==> config.mk <==
export PLATFORM = asap7
export DESIGN_NAME = con_ff_gen
export DESIGN_NICKNAME = d
export VERILOG_FILES = /design/src/rtl/con_ff_gen.sv
export SDC_FILE = /design/constraint.sdc
export NUM_CORES = 1
export LEC_CHECK = 0
export BUFFER_PORTS_ARGS = -buffer_cell BUFx4_ASAP7_75t_R
export CAP_MARGIN = 20
export CORE_UTILIZATION = 28
export CORNER = WC
export DETAILED_ROUTE_END_ITERATION = 12
export HOLD_SLACK_MARGIN = 8.0
export PLACE_DENSITY_LB_ADDON = 0.25
export SETUP_SLACK_MARGIN = 5.0
export SYNTH_ARGS = -nofsm -noshare
export SYNTH_HDL_FRONTEND = slang
export SYNTH_SLANG_ARGS = --single-unit
==> constraint.sdc <==
# times in ps, capacitances in fF
create_clock -name clk -period 725 [get_ports clk]
set_input_delay 36.25 -clock clk [delete_from_list [all_inputs] [get_ports clk]]
set_output_delay 36.25 -clock clk [all_outputs]
set_load 5 [all_outputs]
==> src/rtl/con_ff_gen.sv <==
// Conditional branch flip-flop: evaluates a condition code against a bus value and holds the decision until acknowledged.
// Optional statistics counters are enabled by defining CON_FF_GEN_STATS_EN.
module con_ff_gen #(
    parameter int WIDTH = 32,
    parameter int CNT_W = 16
) (
    input  logic             clk,
    input  logic             clear_n,
    input  logic             con_in,
    input  logic [2:0]       cond,
    input  logic [WIDTH-1:0] bus_mux_out,
    input  logic             con_ack,
    output logic             con_out,
    output logic             con_valid,
    output logic             overrun,
    output logic [CNT_W-1:0] eval_cnt,
    output logic [CNT_W-1:0] taken_cnt
);

    typedef enum logic {
        IDLE  = 1'b0,
        VALID = 1'b1
    } state_t;

    state_t state;
    logic   is_zero;
    logic   is_neg;
    logic   cond_true;

    assign is_zero = (bus_mux_out == '0);
    assign is_neg  = bus_mux_out[WIDTH-1];

    always_comb begin
        cond_true = 1'b0;
        case (cond)
            3'b000:  cond_true = is_zero;
            3'b001:  cond_true = !is_zero;
            3'b010:  cond_true = !is_neg;
            3'b011:  cond_true = is_neg;
            3'b100:  cond_true = !is_neg && !is_zero;
            3'b101:  cond_true = is_neg || is_zero;
            3'b110:  cond_true = 1'b1;
            default: cond_true = 1'b0;
        endcase
    end

    // A capture while VALID counts as an overrun unless the same cycle also acknowledges.
    always_ff @(posedge clk or negedge clear_n) begin
        if (!clear_n) begin
            state   <= IDLE;
            con_out <= 1'b0;
            overrun <= 1'b0;
        end else begin
            case (state)
                IDLE: begin
                    if (con_in) begin
                        con_out <= cond_true;
                        state   <= VALID;
                    end
                end
                VALID: begin
                    if (con_in) begin
                        con_out <= cond_true;
                        if (!con_ack)
                            overrun <= 1'b1;
                    end else if (con_ack) begin
                        state <= IDLE;
                    end
                end
                default: state <= IDLE;
            endcase
        end
    end

    assign con_valid = (state == VALID);

`ifdef CON_FF_GEN_STATS_EN
    logic [CNT_W-1:0] eval_q;
    logic [CNT_W-1:0] taken_q;

    // Both counters saturate rather than wrap.
    always_ff @(posedge clk or negedge clear_n) begin
        if (!clear_n) begin
            eval_q  <= '0;
            taken_q <= '0;
        end else if (con_in) begin
            if (eval_q != '1)
                eval_q <= eval_q + CNT_W'(1);
            if (cond_true && (taken_q != '1))
                taken_q <= taken_q + CNT_W'(1);
        end
    end

    assign eval_cnt  = eval_q;
    assign taken_cnt = taken_q;
`else
    assign eval_cnt  = '0;
    assign taken_cnt = '0;
`endif

endmodule

==> out/results.txt, run 1 <==
outcome = finished clean
Synth area leader = BUFx2
grt M3 use = 9.30%
first-pass GRT wire length = 315 microns
final hold vios = 0
root buffer cell = BUFx2
vias = 673
NumNets Final = 160
post-synthesis compound-gate area fraction = 13.5%
synthesized area = 6.81 sq um
H-tree levels = 1
port bufs = 41
Initial DRC Count = 3
largest net degree at the start of global routing = 8
total length of routed wires = 193 microns
routed vias/inst = 4.37
Area contributors post-synth = BUFx2 (34%), DFFASRHQNx1 (17%), OR5x1 (6.9%)
Synth cell types = 19
PD cells = 1920 mW/mm^2
width of the die = 6.93 microns
grt M4 use = 5.15%
YS warnings = 1
Synth Register Bits = 3
Post-CTS Resized = 0
dpl hpwl = 185 microns
Post-synth top cells = BUFx2 (32), INVx1 (8), OR4x1 (4), OR5x1 (4)
post-CTS setup buffer count = 0
Req. time, crit path = 743 ps
GR peak layer = M3
top-area cell type share of the netlist area = 34.3%
Post-Syn Instances = 72
grt ovf = 0
Max rail drop VDD = 742 uV
Initial Util = 30.5%
Adder-Cell Fraction of Synth Area = 0%
worst skew pair latency = 50 ps
Worst setup EP type = flop
most frequent cell after synthesis = BUFx2
row cnt = 17
Residual DRC = 0
gr usage total = 5.23%
area grow syn2layout = 69.4%
xor/xnor cell area share of the yosys netlist = 0%
CTS max path bufs = 2
die height = 6.93 microns
post-synthesis sequential area ratio = 16.7%
final std cells w/o fill = 154
Tightest Pin Transition = 49.9 ps
Core ar. = 22.3 sq um
count of final setup violators = 0
Max-slew headroom = 84.4%
CTS sink count = 3
type of the worst min-delay path = input port to async pin
n_diodes = 0
vias in the first global route = 809
post-route ant nets = 0
grt M2 use = 6.50%
die area = 48.0 sq um
Clock Skew = 0.0205 ps
max_cap viols = 0
Avg Synthesized Cell Area = 0.0946 sq um
Final Slew Violations = 0
CP peak stage delay = 86 ps
CP Cell Sequence = BUFx4 > OR4x1 > OR5x1 > NOR2x2 > OA211x2 > OA31x2
Worst EP arrival = 318 ps
CP Class = input port to flop
DR WL/cell = 1.25 microns
RePlAce Congestion = 0.502
RSZ-0062 raised after global routing = false
final worst path period need = 301 ps
Crit-path slowest cell = OR5x1
largest family of logic cells by synthesized area = buffers and inverters
FFs w/ async S/R, synth = 100%
Fin Setup TNS = 0 ps
Main synth FF type = DFFASRHQNx1
CTS clk-pin slew, worst paths = 15 ps
achievable frequency = 3.32 GHz
Max FO, Critical Path = 2
I/O pins = 74
Final period util = 41.5%
share of layout cells above drive strength 1 = 43.3%
Buf/Inv on CP = 1
cts-stage hold buffer count = 2
number of CTS-inserted buffers = 3
Detailed Routing Iterations Pass 1 = 2
CP startpoint kind = input port
simple-gate share of the synthesized area = 29.1%
dpl cells = 148
CP top delay family = simple AND/OR/NAND/NOR gates
TritonCTS clock tree = built
LEAKAGE = 114 nW
==> power breakdown <==
group	switching, mW	internal, mW
logic	0.00681	0.00513
clock network	0.00200	0.00428
registers	0.000189	0.00362
==> routing by layer <==
metal	vias up	routed length (microns)
M4	47	36
M6	0	0
M1	270	-
M7	-	0
M2	275	43
M5	0	34
M3	81	78
==> cells in the final DEF, fill, tap and decap left out <==
| cell | n |
|---|---|
| OR2x2 | 2 |
| AND3x1 | 1 |
| OR5x1 | 4 |
| OA211x2 | 1 |
| OR4x1 | 4 |
| OAI21x1 | 1 |
| AOI22x1 | 1 |
| NOR2x2 | 1 |
| AO221x1 | 1 |
| INVx1 | 8 |
| OR3x1 | 3 |
| TIEHIx1 | 3 |
| BUFx4 | 41 |
| NAND2x1 | 2 |
| OA31x2 | 1 |
| AO21x1 | 2 |
| DFFASRHQNx1 | 3 |
| TIELOx1 | 32 |
| BUFx2 | 6 |
| NOR2x1 | 3 |
==> per-stage QoR <==
| step | hold WS, ps | total power [mW] | worst slack, ps | utilization [%] | cell area, sq um |
|---|---|---|---|---|---|
| floorplan | 8.00 | 0.0128 | 416 | - | 8.25 |
| global placement | 36.5 | 0.0156 | 375 | 49.7 | 11.1 |
| detailed placement | 36.5 | 0.0157 | 373 | 49.7 | 11.1 |
| CTS | 30.2 | 0.0222 | 422 | 51.7 | 11.5 |
| global route | 29.2 | 0.0230 | 421 | 51.7 | 11.5 |
| finish | 30.4 | 0.0221 | 424 | 51.7 | 11.5 |
==> worst register-to-register path, stage by stage, from the launching register on <==
cell         delay [ps]
DFFASRHQNx1          97
NAND2x1              28
OA31x2               42
==> cells by family (layout without fill, tap and decap cells) <==
family	after synthesis	count (layout)
buf+inv	40	55
compound gates	7	7
simple gates	20	20
flops	3	3
other cells	2	35
==> worst paths after layout <==
check                               startpoint       to  slack (ps)  cells after the start
worst min register to register         overrun  overrun          99                      2
worst max register to register         con_out  con_out         528                      2
worst min-delay path                   clear_n  con_out          30                      3
max in group asynchronous              clear_n  overrun         678                      3
min in group clk                        con_in  overrun          33                      2
worst max-delay path            bus_mux_out[5]  con_out         424                      6
==> sequential cells by signal (all words and copies together) (netlist names) <==
name and count:
con_out 1, con_valid 1, overrun 1
==> layout make-up <==
class	count	area (sq um)
flip-flops and latches	3	1.14
clock buffers	4	0.292
inverters	8	0.350
tie cells	35	1.53
multi-input cells	27	2.90
well taps	34	0.991
repair buffers	43	4.33
fillers	159	10.8
No activity file was read; power rests on OpenSTA's default activity.
==> inputs of run 2 (changes only) <==
==> constraint.sdc (replaced) <==
# times in ps, capacitances in fF
create_clock -name clk -period 290 [get_ports clk]
set_input_delay 14.5 -clock clk [delete_from_list [all_inputs] [get_ports clk]]
set_output_delay 14.5 -clock clk [all_outputs]
set_load 5 [all_outputs]
==> out/results.txt, run 2 (synthesis gave the netlist of run 1 again) <==
vias = 692
vias in the first global route = 792
width of the die = 6.93 microns
FF-to-FF Start = con_out
WHS = 10.3 ps
H-tree levels = 1
area grow syn2layout = 72.6%
share of layout cells above drive strength 1 = 44.7%
Tightest Pin Transition = 46.8 ps
final hold vios = 0
die height = 6.93 microns
count of final setup violators = 0
CTS sink count = 3
Residual DRC = 0
Req. time, crit path = 306 ps
Comb pwr share = 54.9%
Worst setup EP type = flop
PD cells = 4670 mW/mm^2
NumNets Final = 163
CTS clk-pin slew, worst paths = 14 ps
Final WS setup = 20.6 ps
Initial DRC Count = 0
achievable frequency = 3.71 GHz
Tot Pwr = 0.0549 mW
Post-CTS Resized = 0
TritonCTS clock tree = built
filler cell count = 145
CTS max path bufs = 2
commonest non-fill, non-tap cell in the layout = BUFx4
grt ovf = 0
Final period util = 92.9%
Worst EP arrival = 285 ps
dpl hpwl = 180 microns
Worst R2R Path Depth = 2
total length of routed wires = 184 microns
FF-to-FF setup slack = 96 ps
n_diodes = 0
worst skew pair latency = 49 ps
Initial Util = 30.5%
gr usage total = 5.03%
final design utilization = 52.7%
max_cap viols = 0
CP Class = input port to flop
Detailed Routing Iterations Pass 1 = 1
root buffer cell = BUFx2
Final Slew Violations = 0
Max-slew headroom = 85.4%
Clock Skew = 1.83 ps
first-pass GRT wire length = 312 microns
Clock power frac = 27.8%
I/O pins = 74
port bufs = 41
number of CTS-inserted buffers = 3
switching share of power = 40.2%
largest net degree at the start of global routing = 8
crit path from = bus_mux_out[22]
post-route ant nets = 0
worst slack at placement = -31.0 ps
worst r2r dst = con_out
Power Internal = 0.0327 mW
commonest non-fill, non-tap cells in the layout = BUFx4 (41), TIELOx1 (32), BUFx2 (9), INVx1 (8)
RSZ-0062 raised after global routing = false
Max FO, Critical Path = 2
CP startpoint kind = input port
routed vias/inst = 4.41
DR WL/cell = 1.17 microns
final worst path period need = 269 ps
RePlAce Congestion = 0.498
die area = 48.0 sq um
Final Cell Area = 11.8 sq um
Core ar. = 22.3 sq um
outcome = finished clean
Fin Setup TNS = 0 ps
final std cells w/o fill = 157
P_sw = 0.0221 mW
LEAKAGE = 119 nW
row cnt = 17
dpl cells = 151
Flop pwr share = 17.3%
Max rail drop VDD = 2070 uV
Post-Place Cell Area = 11.3 sq um
type of the worst min-delay path = input port to async pin
## run 2: cell types whose count changed in the layout (fill, tap and decap cells not counted)
cell   previous run  this run
BUFx2             6         9
## run 2: what timing repair did
item                                   in CTS  in global routing
setup buffers                               0                  0
hold buffers                                2                  0
endpoints found under the hold margin       3                  0
## run 2: how the worst max path moves through the flow
stage | depth (start not counted) | slack [ps] | endpoint
floorplan | 5 | 7 | con_out
global placement | 6 | -30 | con_out
detailed placement | 6 | -31 | con_out
CTS | 6 | 21 | con_out
global route | 6 | 16 | con_out
finish | 6 | 21 | con_out
## run 2: cell type report
| class | instances | area (sq um) | area share (%) |
|---|---|---|---|
| timing repair buffer | 46 | 4.55 | 38.7 |
| multi-input combinational | 27 | 2.90 | 24.7 |
| tie | 35 | 1.53 | 13.0 |
| sequential | 3 | 1.14 | 9.68 |
| tap | 34 | 0.991 | 8.44 |
| inverter | 8 | 0.350 | 2.98 |
| clock buffer | 4 | 0.292 | 2.48 |
## run 2: routing by layer
metal	wire (microns)	global-route usage [%]	share of wire, %	vias up
M1	-	-	-	276
M2	51	7.62	28	291
M3	69	8.33	38	89
M4	39	5.40	21	36
M5	25	4.03	14	0
M6	0	0	0	0
M7	0	0	0	-
## run 2: worst max-delay path, stage by stage
cell     delay (ps)
BUFx4            34
OR4x1            58
OR5x1            76
NOR2x1           22
OA211x2          43
OA31x2           37
## run 2: power by group through the flow
| stage | clock network [mW] | registers, mW | logic, mW |
|---|---|---|---|
| after floorplan | 0 | 0.00959 | 0.0222 |
| after global placement | 0 | 0.00963 | 0.0294 |
| after detailed placement | 0 | 0.00963 | 0.0296 |
| after CTS | 0.0155 | 0.00951 | 0.0300 |
| after global routing | 0.0164 | 0.00955 | 0.0314 |
| final | 0.0152 | 0.00950 | 0.0301 |
